--- src/rtl/ptos_link_sequencer_if.sv ---
// Lane-side handshake and serial output bundle for ptos_link_sequencer.
// The master drives link control and data; the slave is the sequencer.
interface ptos_link_sequencer_if;
   logic       active;
   logic       valid_in;
   logic [7:0] data_in;
   logic       data_rd;
   logic       outs;
   logic       outc;
   logic       sym_start;
   logic [1:0] state;

   modport master (
      output active,
      output valid_in,
      output data_in,
      input  data_rd,
      input  outs,
      input  outc,
      input  sym_start,
      input  state
   );

   modport slave (
      input  active,
      input  valid_in,
      input  data_in,
      output data_rd,
      output outs,
      output outc,
      output sym_start,
      output state
   );
endinterface

--- src/rtl/ptos_link_sequencer.sv ---
// One-lane parallel-to-serial sequencer: COM training burst, then data
// bytes MSB first, with IDLE filling every slot that has no valid byte.
module ptos_link_sequencer #(
   parameter logic [7:0] COM_CHAR  = 8'hBC,
   parameter logic [7:0] IDLE_CHAR = 8'h7C,
   parameter int         COM_COUNT = 4
) (
   input logic                  clk32f,
   input logic                  reset,
   ptos_link_sequencer_if.slave lnk
);

   typedef enum logic [1:0] {
      OFF   = 2'd0,
      TRAIN = 2'd1,
      RUN   = 2'd2
   } state_t;

   localparam logic [3:0] COM_LAST = 4'(COM_COUNT);

   state_t     st;
   logic [2:0] bit_cnt;
   logic [3:0] com_cnt;
   logic [7:0] shreg;
   logic       outc_q;

   logic boundary;
   logic burst_done;
   logic run_load;

   assign boundary   = (bit_cnt == 3'd7);
   assign burst_done = (st == TRAIN) && (com_cnt == COM_LAST);
   assign run_load   = (st == RUN) || burst_done;

   assign lnk.data_rd   = boundary & lnk.active & lnk.valid_in & run_load;
   assign lnk.outs      = shreg[7];
   assign lnk.outc      = outc_q;
   assign lnk.state     = st;
   assign lnk.sym_start = (bit_cnt == 3'd0) && (st != OFF);

   always_ff @(posedge clk32f or negedge reset) begin
      if (!reset) begin
         st      <= OFF;
         bit_cnt <= 3'd0;
         com_cnt <= 4'd0;
         shreg   <= 8'd0;
         outc_q  <= 1'b0;
      end else begin
         bit_cnt <= bit_cnt + 3'd1;
         if (!boundary) begin
            shreg <= {shreg[6:0], 1'b0};
         end else if (!lnk.active) begin
            st      <= OFF;
            shreg   <= 8'd0;
            outc_q  <= 1'b0;
            com_cnt <= 4'd0;
         end else begin
            unique case (1'b1)
               (st == OFF): begin
                  st      <= TRAIN;
                  shreg   <= COM_CHAR;
                  outc_q  <= 1'b1;
                  com_cnt <= 4'd1;
               end
               (st == TRAIN && !burst_done): begin
                  shreg   <= COM_CHAR;
                  outc_q  <= 1'b1;
                  com_cnt <= com_cnt + 4'd1;
               end
               run_load: begin
                  st <= RUN;
                  if (lnk.valid_in) begin
                     shreg  <= lnk.data_in;
                     outc_q <= 1'b0;
                  end else begin
                     shreg  <= IDLE_CHAR;
                     outc_q <= 1'b1;
                  end
               end
               default: begin
                  // unused encoding recovers to OFF
                  st      <= OFF;
                  shreg   <= 8'd0;
                  outc_q  <= 1'b0;
                  com_cnt <= 4'd0;
               end
            endcase
         end
      end
   end

endmodule
--- src/flat_wrapper.sv ---
// flat-port wrapper written by rule: the top's interface ports become plain ports
module ptos_link_sequencer_flat 
#(
   parameter logic [7:0] COM_CHAR  = 8'hBC,
   parameter logic [7:0] IDLE_CHAR = 8'h7C,
   parameter int         COM_COUNT = 4
)
  (clk32f, reset, lnk_active, lnk_valid_in, lnk_data_in, lnk_data_rd, lnk_outs, lnk_outc, lnk_sym_start, lnk_state);
  ptos_link_sequencer_if lnk_i ();
  input logic clk32f;
  input logic reset;
  input wire logic [$bits(lnk_i.active)-1:0] lnk_active;
  input wire logic [$bits(lnk_i.valid_in)-1:0] lnk_valid_in;
  input wire logic [$bits(lnk_i.data_in)-1:0] lnk_data_in;
  output wire logic [$bits(lnk_i.data_rd)-1:0] lnk_data_rd;
  output wire logic [$bits(lnk_i.outs)-1:0] lnk_outs;
  output wire logic [$bits(lnk_i.outc)-1:0] lnk_outc;
  output wire logic [$bits(lnk_i.sym_start)-1:0] lnk_sym_start;
  output wire logic [$bits(lnk_i.state)-1:0] lnk_state;
  assign lnk_i.active = lnk_active;
  assign lnk_i.valid_in = lnk_valid_in;
  assign lnk_i.data_in = lnk_data_in;
  assign lnk_data_rd = lnk_i.data_rd;
  assign lnk_outs = lnk_i.outs;
  assign lnk_outc = lnk_i.outc;
  assign lnk_sym_start = lnk_i.sym_start;
  assign lnk_state = lnk_i.state;
  ptos_link_sequencer #(.COM_CHAR(COM_CHAR), .IDLE_CHAR(IDLE_CHAR), .COM_COUNT(COM_COUNT)) u_core (.clk32f(clk32f), .reset(reset), .lnk(lnk_i));
endmodule
--- config.mk ---
export PLATFORM = ihp-sg13g2
export DESIGN_NAME = ptos_link_sequencer_flat
export DESIGN_NICKNAME = d
export VERILOG_FILES = /design/src/rtl/ptos_link_sequencer_if.sv /design/src/rtl/ptos_link_sequencer.sv /design/src/flat_wrapper.sv
export SDC_FILE = /design/constraint.sdc
export NUM_CORES = 1
export LEC_CHECK = 0
export BUFFER_PORTS_ARGS = -buffer_cell sg13g2_buf_2
export CAP_MARGIN = 20
export CORE_ASPECT_RATIO = 1.1
export CORE_MARGIN = 20
export CORE_UTILIZATION = 32
export CTS_CLUSTER_DIAMETER = 80
export DETAILED_ROUTE_END_ITERATION = 10
export GPL_TIMING_DRIVEN = 1
export PLACE_DENSITY = 0.56
export SYNTH_ARGS = -nofsm -noshare
export SYNTH_HDL_FRONTEND = slang
export SYNTH_SLANG_ARGS = --single-unit
export TNS_END_PERCENT = 100
--- constraint.sdc ---
create_clock -name clk32f -period 1.2 [get_ports clk32f]
set_input_delay 0.12 -clock clk32f [delete_from_list [all_inputs] [get_ports clk32f]]
set_output_delay 0.12 -clock clk32f [all_outputs]
set_load 0.02 [all_outputs]
; ---- Yosys cells after proc, flatten, opt, wreduce, memory -nomap -nowiden
; Index checks and enable logic that the tools add are counted.
[totals]
register_bits = 18
in_bits = 12
elab_cells = 38
out_inout_bits = 6
[op_classes]
bitwise = 3
add_sub_neg = 2
reduce_logical = 11
n_mux = 11
eq_ne = 6
[op_table]
columns = operator, count
row1 = 2-to-1 mux 8 bit, 3
row2 = case mux 8 bit (2 select lines), 1
row3 = case mux 4 bit (3 select lines), 1
row4 = case mux 2 bit (3 select lines), 1
row5 = adder 4 x 1 -> 4 bit (second input constant), 1
row6 = equality test 4 x 3 -> 1 bit (second input constant), 1
row7 = 2-to-1 mux 4 bit, 1
row8 = inequality test 2 bit (second input constant), 2
row9 = AND reduction 2 bit, 2
row10 = adder 3 x 1 -> 3 bit (second input constant), 1
row11 = AND 1 bit, 3
row12 = equality test 3 bit (second input constant), 1
row13 = logical AND 1 bit, 3
row14 = logical NOT 3 bit, 1
row15 = equality test 2 x 1 -> 1 bit (second input constant), 1
row16 = equality test 2 bit (second input constant), 1
row17 = logical NOT 2 bit, 1
row18 = 2-to-1 mux 1 bit, 2
row19 = 2-to-1 mux 2 bit, 1
row20 = case mux 1 bit (2 select lines), 1
row21 = nonzero test 2 bit, 1
row22 = OR reduction 2 bit, 1
row23 = logical NOT 1 bit, 1
row24 = logical OR 1 bit, 1

; ---- Depth between registers and ports, before layout
; Gate-level depths: netlist (run 1).
[depth]
word_depth = 8
depth_mapped = 5
depth_no_buf = 4

; ---- Worst setup path before layout (run 1)
; OpenSTA, ideal clock, no wires.
[synth_path]
kind = register to register
startpoint = reg u_core.st[0] (netlist: u_core.lnk.state[0])
endpoint = reg u_core.shreg[0]
path_stages_with_launch = 5
setup_slack_ns = 0.162
required_time_ns = 1.083
arrival_time_ns = 0.921
path_buffers = 0
synth_period_minus_slack_ns = 1.038
path_cell_list = dfrbpq_1 > nor2b_1 > nand4_1 > a21oi_1 > and2_1
[synth_via]
elab_chain_len = 8
[synth_rtl]
columns = item, line
row1 = "start, declared", ptos_link_sequencer.sv:21  ; state_t st;
row2 = "start signal, assigned", ptos_link_sequencer.sv:43  ; st <= OFF;
row3 = "start signal, assigned", ptos_link_sequencer.sv:53  ; st <= OFF;
row4 = "start signal, assigned", ptos_link_sequencer.sv:60  ; st <= TRAIN;
row5 = equality test 2 x 1 -> 1 bit, "ptos_link_sequencer.sv:32, ptos_link_sequencer.sv:65"
row6 = logical AND 1 bit, ptos_link_sequencer.sv:32  ; assign burst_done = (st == TRAIN) && (com_cnt == COM_LAST);
row7 = logical NOT 1 bit, ptos_link_sequencer.sv:65  ; (st == TRAIN && !burst_done): begin
row8 = logical AND 1 bit, ptos_link_sequencer.sv:65
row9 = OR reduction 2 bit (no line), --
row10 = case mux 8 bit (2 select lines) (*), ptos_link_sequencer.sv:58  ; unique case (1'b1)
row11 = 2-to-1 mux 8 bit (*), ptos_link_sequencer.sv:52  ; end else if (!lnk.active) begin
row12 = 2-to-1 mux 8 bit (*), ptos_link_sequencer.sv:50  ; if (!boundary) begin
row13 = "end signal, assigned", ptos_link_sequencer.sv:51  ; shreg <= {shreg[6:0], 1'b0};
row14 = "end signal, assigned", ptos_link_sequencer.sv:73  ; shreg <= lnk.data_in;
row15 = "end, declared", ptos_link_sequencer.sv:24  ; logic [7:0] shreg;
; Every way passes the cells marked *; elsewhere a longest branch is shown, timed or not.
; A chain may end at the register's enable or synchronous reset.

; ---- Worst setup path in the final report (run 1)
[layout_path]
startpoint = reg u_core.st[0] (netlist: u_core.lnk.state[0])
endpoint = out lnk_data_rd
[layout_via]
elab_chain_len = 4
[layout_rtl]
columns = item, line
row1 = equality test 2 x 1 -> 1 bit, ptos_link_sequencer.sv:32
row2 = logical AND 1 bit, ptos_link_sequencer.sv:32
row3 = logical OR 1 bit (*), ptos_link_sequencer.sv:33  ; assign run_load = (st == RUN) || burst_done;
row4 = AND 1 bit (*), ptos_link_sequencer.sv:35  ; assign lnk.data_rd = boundary & lnk.active & lnk.valid_in & run_load;
row5 = "end, declared", flat_wrapper.sv:15  ; output wire logic [$bits(lnk_i.data_rd)-1:0] lnk_data_rd;
; Marked as above.

==> results of run 1 <==
[cell usage in the layout (no fill, tap or decap), types with 3 or more instances in the layout]
master	synthesis	routed
a21oi_1	9	9
and2_1	3	3
buf_1	1	5
buf_2	1	24
dfrbpq_1	18	14
dfrbpq_2	0	4
inv_1	5	7
nand2_1	12	12
nand2b_1	3	3
nand3_1	5	5
nor2_1	4	3
nor2b_1	4	3
o21ai_1	15	15
[metal layers]
layer   share of wire (%)  vias to the layer above
Metal5                1.0                        -
Metal4                2.1                        2
Metal3                 51                       14
Metal2                 46                      320
Metal1                  -                      395
[Yosys cell counts]
cell type   n  share of area (%)
nand4_1     2                1.4
xor2_1      1               0.92
nor3_1      1               0.57
a21o_1      1               0.80
inv_1       5                1.7
and2_1      3                1.7
nor4_1      2                1.4
nand2_1    12                5.5
a21oi_1     9                5.1
or3_1       1               0.80
nand3_1     5                2.9
and3_1      2                1.6
nand2b_1    3                1.7
mux2_2      1                1.3
buf_1       1               0.46
a221oi_1    1               0.92
buf_2       1               0.57
nor2b_1     4                2.3
dfrbpq_1   18                 56
xnor2_1     1               0.92
buf_8       1                1.5
o21ai_1    15                8.6
nor2_1      4                1.8
[registers in the layout, indices dropped and copies added (netlist names)]
name,count
u_core.bit_cnt,3
u_core.com_cnt,4
u_core.shreg,8
u_core.lnk.state,2
u_core.lnk.outc,1
[final cells by class]
class	count	area, um^2
timing repair buffer	24	209
inverter	5	27.2
sequential	18	889
multi-input combinational	68	644
fill	290	2710
clock inverter	2	10.9
clock buffer	5	45.4
[stage by stage]
step,power [mW],cells,utilization [%]
3_5_place_dp,0.930,115,38.6
5_1_grt,1.19,122,40.2
2_1_floorplan,0.892,94,-
6_report,1.14,122,40.2
4_1_cts,1.15,122,39.8
3_3_place_gp,0.930,115,38.6
[timing repair]
action | CTS | global route
setup buffers | 0 | 0
gates resized for setup | 1 | 7
pin swaps | 0 | 2
setup endpoints to repair | 1 | 1
[cells by family (layout without fill, tap and decap cells)]
group / Yosys count / in the layout
AOI/OAI and AO/OA: 26 / 26
xor gates and xnor gates: 2 / 2
buffers and inverters: 8 / 36
DFF: 18 / 18
muxes: 1 / 1
and+or+nand+nor: 39 / 39
[worst reg2reg max path, stage by stage (launching register included)]
cell,delay (ns)
dfrbpq_2,0.23
and3_1,0.14
nand3_1,0.15
or3_1,0.20
o21ai_1,0.10
[power breakdown]
part / switching [mW] / internal [mW]
Clock: 0.129 / 0.0876
Combinational: 0.0419 / 0.0320
Sequential: 0.0176 / 0.834
[how the worst max path moves through the flow]
stage	start	end	slack [ns]	depth (start not counted)
after CTS	u_core.bit_cnt[1]	lnk_data_rd	0.003	5
after floorplan	u_core.lnk.state[0]	u_core.shreg[0]	0.16	4
after global routing	u_core.bit_cnt[0]	lnk_data_rd	0.001	5
after detailed placement	u_core.bit_cnt[0]	lnk_data_rd	0.21	5
final	u_core.lnk.state[0]	lnk_data_rd	0.11	4
after global placement	u_core.bit_cnt[0]	lnk_data_rd	0.24	5
==> metrics.md, run 1 <==
| Metric | Value |
|---|---|
| Final hold vios | `0` |
| Final estimated routing congestion in global placement | `0.523` |
| Routed wl Metal3 | `1420 um` |
| Post-Syn Area | `1590 um^2` |
| Final ANT Viol Nets | `0` |
| Crit path capture type | `output pin` |
| CP max-delay cell | `dfrbpq_2` |
| Status | `finished, final reports clean` |
| Hold buffers post-CTS | `0` |
| Global Route Metal3 Usage | `6.70%` |
| Sequential-to-total area share from yosys stat | `55.6%` |
| Placeable core area | `4540 um^2` |
| Initial Util | `34.9%` |
| Worst setup SP type | `flip-flop` |
| Synth unique cells | `23` |
| XOR/XNOR share of the synthesized area | `1.83%` |
| Metal4 routed WL | `59 um` |
| Synthesized flop and latch total | `18` |
| CTS tree | `built` |
| DP Area | `1750 um^2` |
| Cells after Synth | `94` |
| Critical path, cell by cell | `nor2b_2 -> nand4_1 -> a21oi_1 -> buf_2` |
| Hold Crit Start | `lnk_data_in[0]` |
| Worst Path Arrival | `0.97 ns` |
| Width of the chip | `107 um` |
| Global route hottest layer | `Metal2` |
| Compound-Gate Fraction of Synth Area | `15.4%` |
| Metal2 Wirelength | `1290 um` |
| Post-DP HPWL | `2160 um` |
| Post-route design area | `1830 um^2` |
| Reg2reg end | `u_core.com_cnt[0]` |
| Final routed DRC violation total | `0` |
| Req. time, crit path | `1.08 ns` |
| Hold Crit Endpoint | `u_core.shreg[0]` |
| Maximum vdd drop | `0.00431 V` |
| Hold Slack | `0.0754 ns` |
| Slew Viols, Final | `0` |
| Worst setup path category | `flip-flop to output pin` |
| Gr usage total | `3.46%` |
| Achievable Freq | `918 MHz` |
| GR Util Metal2 | `7.13%` |
| Initial antenna violation count | `0` |
| Die area | `12,200 um^2` |
| Worst hold path depth | `2` |
| Clock skew | `0.00249 ns` |
| Worst path max stage delay | `0.23 ns` |
| Clock Path Buffers | `2` |
| Tap cells | `0` |
| Avg Cell Area, Syn | `16.9 um^2` |
| Tcrit/Tclk final | `90.8%` |
| Vias per cell | `5.99` |
| Inserted Diodes | `0` |
| CP Buf/Inv Count | `1` |
| Pre-CTS setup slack | `0.210 ns` |
| DR WL/cell | `22.9 um` |
| Simple logic cell fraction of the synthesized area | `21.6%` |
| DRT Pass-1 Iters | `4` |
| CP top delay family | `simple AND/OR/NAND/NOR gates` |
| Max-fanout violation count | `0` |
| Total CTS buffers | `5` |
| Area growth syn-to-layout | `15.1%` |
| Clk pin slew, worst setup/hold paths | `0.06 ns` |
| RSZ-0062 raised after global routing | `no` |
| Vias | `731` |
| CTS root buffer | `buf_2` |
| Sink Count | `18` |
| Share of layout cells above drive strength 1 | `25.4%` |
| Final min period | `1.09 ns` |
| Die height | `114 um` |
| Iter 0 DRT Violations | `33` |
| Fin worst setup slack | `0.110 ns` |
| H-tree levels | `2` |
| Flop2flop setup slack | `0.26 ns` |
| Mux contribution to synthesized area | `1.26%` |
| Synthesized Nets | `106` |
| Max-Cap Viols | `0` |
| Nets | `134` |
| Largest family of logic cells by synthesized area | `simple AND/OR/NAND/NOR gates` |
| Vias in the first global route | `779` |
| Grt ovf | `0` |
| Reg2reg start | `u_core.bit_cnt[0]` |
| Max_slew headroom | `91.1%` |
| Yosys Warn Count | `1` |
| Row count | `18` |
| First-pass GRT wire length | `4370 um` |
| Max FO, Critical Path | `8` |
| Worst skew pair latency | `0.19 ns` |
| Metal4 Use GR | `0%` |
| Port Buf Inserts | `17` |
| Least-Margin Pin Slew | `0.223 ns` |
| Largest net degree at the start of global routing | `9` |
| Setup TNS | `0 ns` |
| Top Ports | `18` |
| Register-to-Register Path Depth | `4` |
| WL final | `2790 um` |
| Hold/Removal Path Class | `input pin to flip-flop` |
| Pleak | `176 nW` |
| Endpoints failing setup | `0` |
| Power Dens Cells | `626 nW/um^2` |
Power figures use the tool's default switching activity.
==> run 2, diff against run 1 <==
- ABC_AREA: unset -> 1
==> metrics.md, run 2 <==
| Metric | Value |
|---|---|
| Part of the power in registers | `69.4%` |
| Int Pwr | `1.02 mW` |
| Grt ovf | `0` |
| Fin cells | `143` |
| Post-Syn Area | `1630 um^2` |
| Critical path, cell by cell | `nor2_1 -> nand3_1 -> nand2_2 -> nand2_2 -> nor2_2 -> buf_8` |
| Metal4 Use GR | `0%` |
| Worst path max stage delay | `0.20 ns` |
| Endpoints failing setup | `0` |
| Synthesized Nets | `120` |
| Least-Margin Pin Slew | `0.226 ns` |
| Max-fanout violation count | `0` |
| Final ANT Viol Nets | `0` |
| Final hold vios | `0` |
| Nets | `155` |
| Final estimated routing congestion in global placement | `0.488` |
| GR Util Metal2 | `8.77%` |
| Achievable Freq | `886 MHz` |
| CTS root buffer | `buf_4` |
| Sink Count | `18` |
| Clock Path Buffers | `2` |
| Commonest non-fill, non-tap cell in the layout | `nand2_1` |
| Hold buffers post-CTS | `0` |
| Largest family of logic cells by synthesized area | `simple AND/OR/NAND/NOR gates` |
| Highest-count cells in the layout ignoring fill and taps | `41 x nand2_1, 16 x buf_2, 15 x dfrbpq_1` |
| Dpl cells | `128` |
| Iter 0 DRT Violations | `57` |
| Tcrit/Tclk final | `94.1%` |
| Vias per cell | `5.08` |
| Power Dens Cells | `611 nW/um^2` |
| Avg Cell Area, Syn | `15.1 um^2` |
| Inserted Diodes | `0` |
| Tap cells | `0` |
| Share of the synthesized area in the top cell type | `54.1%` |
| Worst skew pair latency | `0.18 ns` |
| Global Route Metal3 Usage | `4.97%` |
| Simple logic cell fraction of the synthesized area | `36.4%` |
| Maximum vdd drop | `0.00742 V` |
| Max_slew headroom | `91.0%` |
| Global route hottest layer | `Metal2` |
| Max FO, Critical Path | `5` |
| Area contributors post-synth | `dfrbpq_1 54%, nand2_1 18%, nor2b_1 5.0%, inv_1 2.3%, nand3_1 2.2%` |
| Compound-Gate Fraction of Synth Area | `3.34%` |
| Largest area contributor in the netlist | `dfrbpq_1` |
| CP top delay family | `simple AND/OR/NAND/NOR gates` |
| Flop2flop setup slack | `0.17 ns` |
| Crit path capture type | `output pin` |
| Initial antenna violation count | `0` |
| Worst Path Arrival | `1.01 ns` |
| Yosys Warn Count | `1` |
| Status | `finished, final reports clean` |
| Clock share of power | `24.7%` |
| Largest registers | `u_core.shreg (8), u_core.com_cnt (4), u_core.bit_cnt (3)` |
| Hold Crit Endpoint | `u_core.shreg[0]` |
| Pleak | `186 nW` |
| CTS tree | `built` |
| Largest net degree at the start of global routing | `9` |
| Sequential-to-total area share from yosys stat | `54.1%` |
| Worst setup path category | `flip-flop to output pin` |
| Width of the chip | `108 um` |
| Top Ports | `18` |
| Initial Util | `33.5%` |
| Fraction of power spent switching nets | `15.5%` |
| DR WL/cell | `19.6 um` |
| Final min period | `1.13 ns` |
| Synthesized flop and latch total | `18` |
| XOR/XNOR share of the synthesized area | `2.67%` |
| Top cells by count, synth | `41 x nand2_1, 18 x dfrbpq_1, 9 x nor2b_1` |
| H-tree levels | `2` |
| DRT Pass-1 Iters | `4` |
| First-pass GRT wire length | `4280 um` |
| WL final | `2800 um` |
| Row count | `19` |
| Worst setup SP type | `flip-flop` |
| Vias in the first global route | `732` |
| Synth unique cells | `20` |
| Final routed DRC violation total | `0` |
| Gr usage total | `3.27%` |
| Hold/Removal Path Class | `input pin to flip-flop` |
| Clock skew | `0.00615 ns` |
| Hold Slack | `0.0892 ns` |
| Post-DP HPWL | `2230 um` |
| Number of flip-flops in the largest register | `8` |
| Reg2reg start | `u_core.com_cnt[0]` |
| Crit path top cell by count | `nand2_2` |
| Cells after Synth | `108` |
| Slew Viols, Final | `0` |
| Port Buf Inserts | `17` |
| CP max-delay cell | `dfrbpq_1` |
| Area growth syn-to-layout | `20.7%` |
| CP Buf/Inv Count | `1` |
| Register-to-Register Path Depth | `8` |
| Req. time, crit path | `1.08 ns` |
| Mux contribution to synthesized area | `0%` |
| Total CTS buffers | `5` |
| Top reg by flops | `u_core.shreg` |
| Share of layout cells above drive strength 1 | `23.8%` |
| Die height | `115 um` |
| Most instantiated library cell after synthesis | `nand2_1` |
| Hold Crit Start | `lnk_data_in[0]` |
| Main synth FF type | `dfrbpq_1` |
| Placeable core area | `4860 um^2` |
| Die area | `12,400 um^2` |
| Vias | `727` |
| Clk pin slew, worst setup/hold paths | `0.04 ns` |
| Max-Cap Viols | `0` |
| Worst hold path depth | `2` |
| Net Sw Power | `186 uW` |
| Reg2reg end | `u_core.shreg[5]` |
| Logic pwr share | `5.9%` |
| Critical Path Stages | `6` |
## run 2: cell count changes after synthesis, moves of 2 or more
cell	change
a21oi_1	-6
and2_1	-2
and3_1	-2
inv_1	+2
nand2_1	+29
nand2_2	+3
nand2b_1	-3
nor2_2	+3
nor2b_1	+5
o21ai_1	-12
## run 2: final cells by class
cell class,count,area [um^2]
Multi-Input combinational cell,81,691
Clock buffer,5,72.6
Timing Repair Buffer,28,249
Clock inverter,2,10.9
Fill cell,329,2890
Sequential cell,18,887
Inverter,9,56.2
## run 2: through the flow
stage | power [mW] | worst slack (ns) | utilization, % | cell area (um^2) | TNS, ns
floorplan | 0.875 | 0.191 | - | 1630 | 0
global route | 1.24 | -0.0121 | 40.5 | 1970 | -0.0121
detailed placement | 0.909 | 0.144 | 37.1 | 1810 | 0
global placement | 0.909 | 0.209 | 37.1 | 1810 | 0
finish | 1.20 | 0.0711 | 40.5 | 1970 | 0
CTS | 1.21 | 0.0531 | 39.2 | 1900 | 0
## run 2: worst register-to-register path: cells and delay by family, from the launching register on
family                 cells  stage delay (ns)
and+or+nand+nor            7             0.63
DFF                        1             0.20
buffers and inverters      1             0.08
## run 2: layer usage
metal	routed length (um)	part of all wire [%]
Metal2	1570	56
Metal3	1180	42
Metal4	46	1.6
Metal5	0	0
## run 2: power groups by stage
stage	registers [mW]	clock network [mW]	logic, mW
after global placement	0.840	0	0.0685
after floorplan	0.843	0	0.0319
after detailed placement	0.840	0	0.0688
final	0.835	0.297	0.0710
after CTS	0.832	0.305	0.0689
after global routing	0.835	0.328	0.0793
## run 2: how the worst max path moves through the flow
stage / startpoint / end / slack [ns]
floorplan: u_core.lnk.state[0] / u_core.shreg[0] / 0.19
global placement: u_core.com_cnt[2] / lnk_data_rd / 0.21
detailed placement: u_core.bit_cnt[0] / lnk_data_rd / 0.14
CTS: u_core.com_cnt[2] / lnk_data_rd / 0.05
global route: u_core.com_cnt[0] / lnk_data_rd / -0.01
finish: u_core.com_cnt[0] / lnk_data_rd / 0.07
## run 2: logic make-up after synthesis
| kind of cell | count (synthesis) |
|---|---|
| AO/OA/AOI/OAI | 6 |
| XOR/XNOR | 3 |
| buffers and inverters | 9 |
| flip-flops | 18 |
| AND/OR/NAND/NOR | 72 |
## run 2: repair_timing
item | 4_1_cts | 5_1_grt
endpoints found under the setup margin | 1 | 1
resized for setup | 0 | 4
pin swaps | 0 | 4
setup buffers | 2 | 6
==> run 3, diff against run 2 <==
- CORE_AREA: unset -> 20 20 83 86
- CORE_ASPECT_RATIO: 1.1 -> unset
- CORE_MARGIN: 20 -> unset
- CORE_UTILIZATION: 32 -> unset
- DIE_AREA: unset -> 0 0 103 106
- PLACE_DENSITY: 0.56 -> unset
- PLACE_DENSITY_LB_ADDON: unset -> 0.15
==> metrics.md, run 3 (synthesis results as in run 2) <==
| Metric | Value |
|---|---|
| Iter 0 DRT Violations | `29` |
| Gr usage total | `3.97%` |
| DR WL/cell | `19.6 um` |
| Area growth syn-to-layout | `19.5%` |
| Final hold vios | `0` |
| Tcrit/Tclk final | `92.3%` |
| Worst skew pair latency | `0.19 ns` |
| Highest-count cells in the layout ignoring fill and taps | `41 x nand2_1, 21 x buf_2, 15 x dfrbpq_1` |
| Flop2flop setup slack | `0.11 ns` |
| Initial antenna violation count | `0` |
| Share of layout cells above drive strength 1 | `23.6%` |
| Critical path, cell by cell | `nand2_2 -> nor2b_2 -> inv_4 -> nor2_2 -> nand2_2 -> nor2_2 -> buf_8` |
| Crit path capture type | `output pin` |
| Setup TNS | `0 ns` |
| CP max-delay cell | `dfrbpq_1` |
| PnR Total Power | `1.12 mW` |
| Die area | `10,900 um^2` |
| Largest net degree at the start of global routing | `9` |
| Worst path max stage delay | `0.22 ns` |
| Max_slew headroom | `91.0%` |
| Power Dens Cells | `576 nW/um^2` |
| Max FO, Critical Path | `6` |
| Nets | `156` |
| Clock skew | `0.00689 ns` |
| Top Ports | `18` |
| DRT Pass-1 Iters | `4` |
| Req. time, crit path | `1.08 ns` |
| Final routed DRC violation total | `0` |
| CTS tree | `built` |
| Reg2reg end | `u_core.shreg[4]` |
| Pleak | `120 nW` |
| Clock Path Buffers | `2` |
| Width of the chip | `103 um` |
| CP Buf/Inv Count | `2` |
| Initial Util | `43.2%` |
| Worst hold path depth | `2` |
| Final ANT Viol Nets | `0` |
| Achievable Freq | `903 MHz` |
| Tap cells | `0` |
| Vias | `755` |
| Slew Viols, Final | `0` |
| Largest registers | `u_core.shreg (8), u_core.com_cnt (4), u_core.bit_cnt (3)` |
| Commonest non-fill, non-tap cell in the layout | `nand2_1` |
| Worst Path Arrival | `0.99 ns` |
| CP top delay family | `simple AND/OR/NAND/NOR gates` |
| Top reg by flops | `u_core.shreg` |
| Final estimated routing congestion in global placement | `0.509` |
| Die height | `106 um` |
| Post-DP HPWL | `2170 um` |
| FILL cells | `237` |
| Placeable core area | `3770 um^2` |
| Worst setup SP type | `flip-flop` |
| Max-fanout violation count | `0` |
| Number of flip-flops in the largest register | `8` |
| Sink Count | `18` |
| Maximum vdd drop | `0.00776 V` |
| Hold Crit Endpoint | `u_core.shreg[0]` |
| CTS root buffer | `buf_2` |
| Hold/Removal Path Class | `input pin to flip-flop` |
| Port Buf Inserts | `17` |
| Register-to-Register Path Depth | `10` |
| Hold Crit Start | `lnk_data_in[0]` |
| Status | `finished, final reports clean` |
| Vias in the first global route | `788` |
| Total CTS buffers | `5` |
| Worst setup path category | `flip-flop to output pin` |
| Clk pin slew, worst setup/hold paths | `0.05 ns` |
| Endpoints failing setup | `0` |
| Grt ovf | `0` |
| Vias per cell | `5.24` |
| Row count | `16` |
| Max-Cap Viols | `0` |
| Least-Margin Pin Slew | `0.225 ns` |
| Final min period | `1.11 ns` |
| Reg2reg start | `u_core.bit_cnt[1]` |
| Inserted Diodes | `0` |
| First-pass GRT wire length | `4580 um` |
| H-tree levels | `2` |
| RSZ-0062 raised after global routing | `no` |
| WL final | `2820 um` |
run 3: changes by cell type in the layout (fill, tap and decap cells not counted):
cell   change
buf_2      +5
buf_4      -5
buf_1      +1
run 3: worst max-delay path by stage:
stage | startpoint | end | slack (ns) | cells past startpoint
final | u_core.bit_cnt[1] | lnk_data_rd | 0.09 | 7
after global routing | u_core.bit_cnt[1] | lnk_data_rd | 0.002 | 7
after CTS | u_core.lnk.state[0] | lnk_data_rd | 0.04 | 7
after detailed placement | u_core.bit_cnt[0] | lnk_data_rd | 0.13 | 7
after global placement | u_core.lnk.state[0] | lnk_data_rd | 0.19 | 7
after floorplan | u_core.lnk.state[0] | u_core.shreg[0] | 0.19 | 7
run 3: power breakdown:
part | switching (mW) | total [mW] | internal [mW]
combinational | 0.0408 | 0.0736 | 0.0328
clock | 0.129 | 0.217 | 0.0877
sequential | 0.00672 | 0.830 | 0.824
total | 0.177 | 1.12 | 0.944
run 3: cell type report:
| type | count | area (um^2) | area share [%] |
|---|---|---|---|
| repair buffers | 29 | 256 | 13.1 |
| multi-input cells | 81 | 691 | 35.5 |
| clock buffers | 5 | 45.4 | 2.33 |
| clock inverters | 2 | 10.9 | 0.559 |
| inverters | 9 | 56.2 | 2.89 |
| flip-flops and latches | 18 | 887 | 45.6 |
run 3: stage by stage:
step,util [%],area (um^2),setup slack (ns),cells,hold WS [ns]
final,51.6,1950,0.0925,144,0.0782
after detailed placement,47.8,1810,0.129,128,0.269
after global placement,47.8,1810,0.189,128,0.274
after floorplan,-,1630,0.191,108,0.211
after global routing,51.6,1950,0.00183,144,0.0567
after CTS,49.9,1880,0.0380,138,0.0732
run 3: worst reg2reg max path, stage by stage (launching register included):
cell and delay [ns]:
dfrbpq_1 0.22, nand2_2 0.08, nor2b_2 0.09, inv_4 0.05
nor2_2 0.09, nand2_2 0.08, buf_1 0.08, buf_1 0.12
nor2b_1 0.08, nor2b_1 0.04, nand2_1 0.03
run 3: layer usage:
| metal | part of all wire (%) | routed length, um | global-route usage [%] |
|---|---|---|---|
| Metal2 | 55 | 1550 | 10.2 |
| Metal3 | 43 | 1220 | 6.25 |
| Metal4 | 1.8 | 50 | 0 |
| Metal5 | 0 | 0 | 0 |
run 3: what timing repair did:
item / 4_1_cts / 5_1_grt
setup buffers: 3 / 6
pin swaps: 0 / 4
hold buffers: 0 / 0
hold endpoints to repair: 0 / 0
resized for setup: 0 / 4
endpoints found under the setup margin: 1 / 1
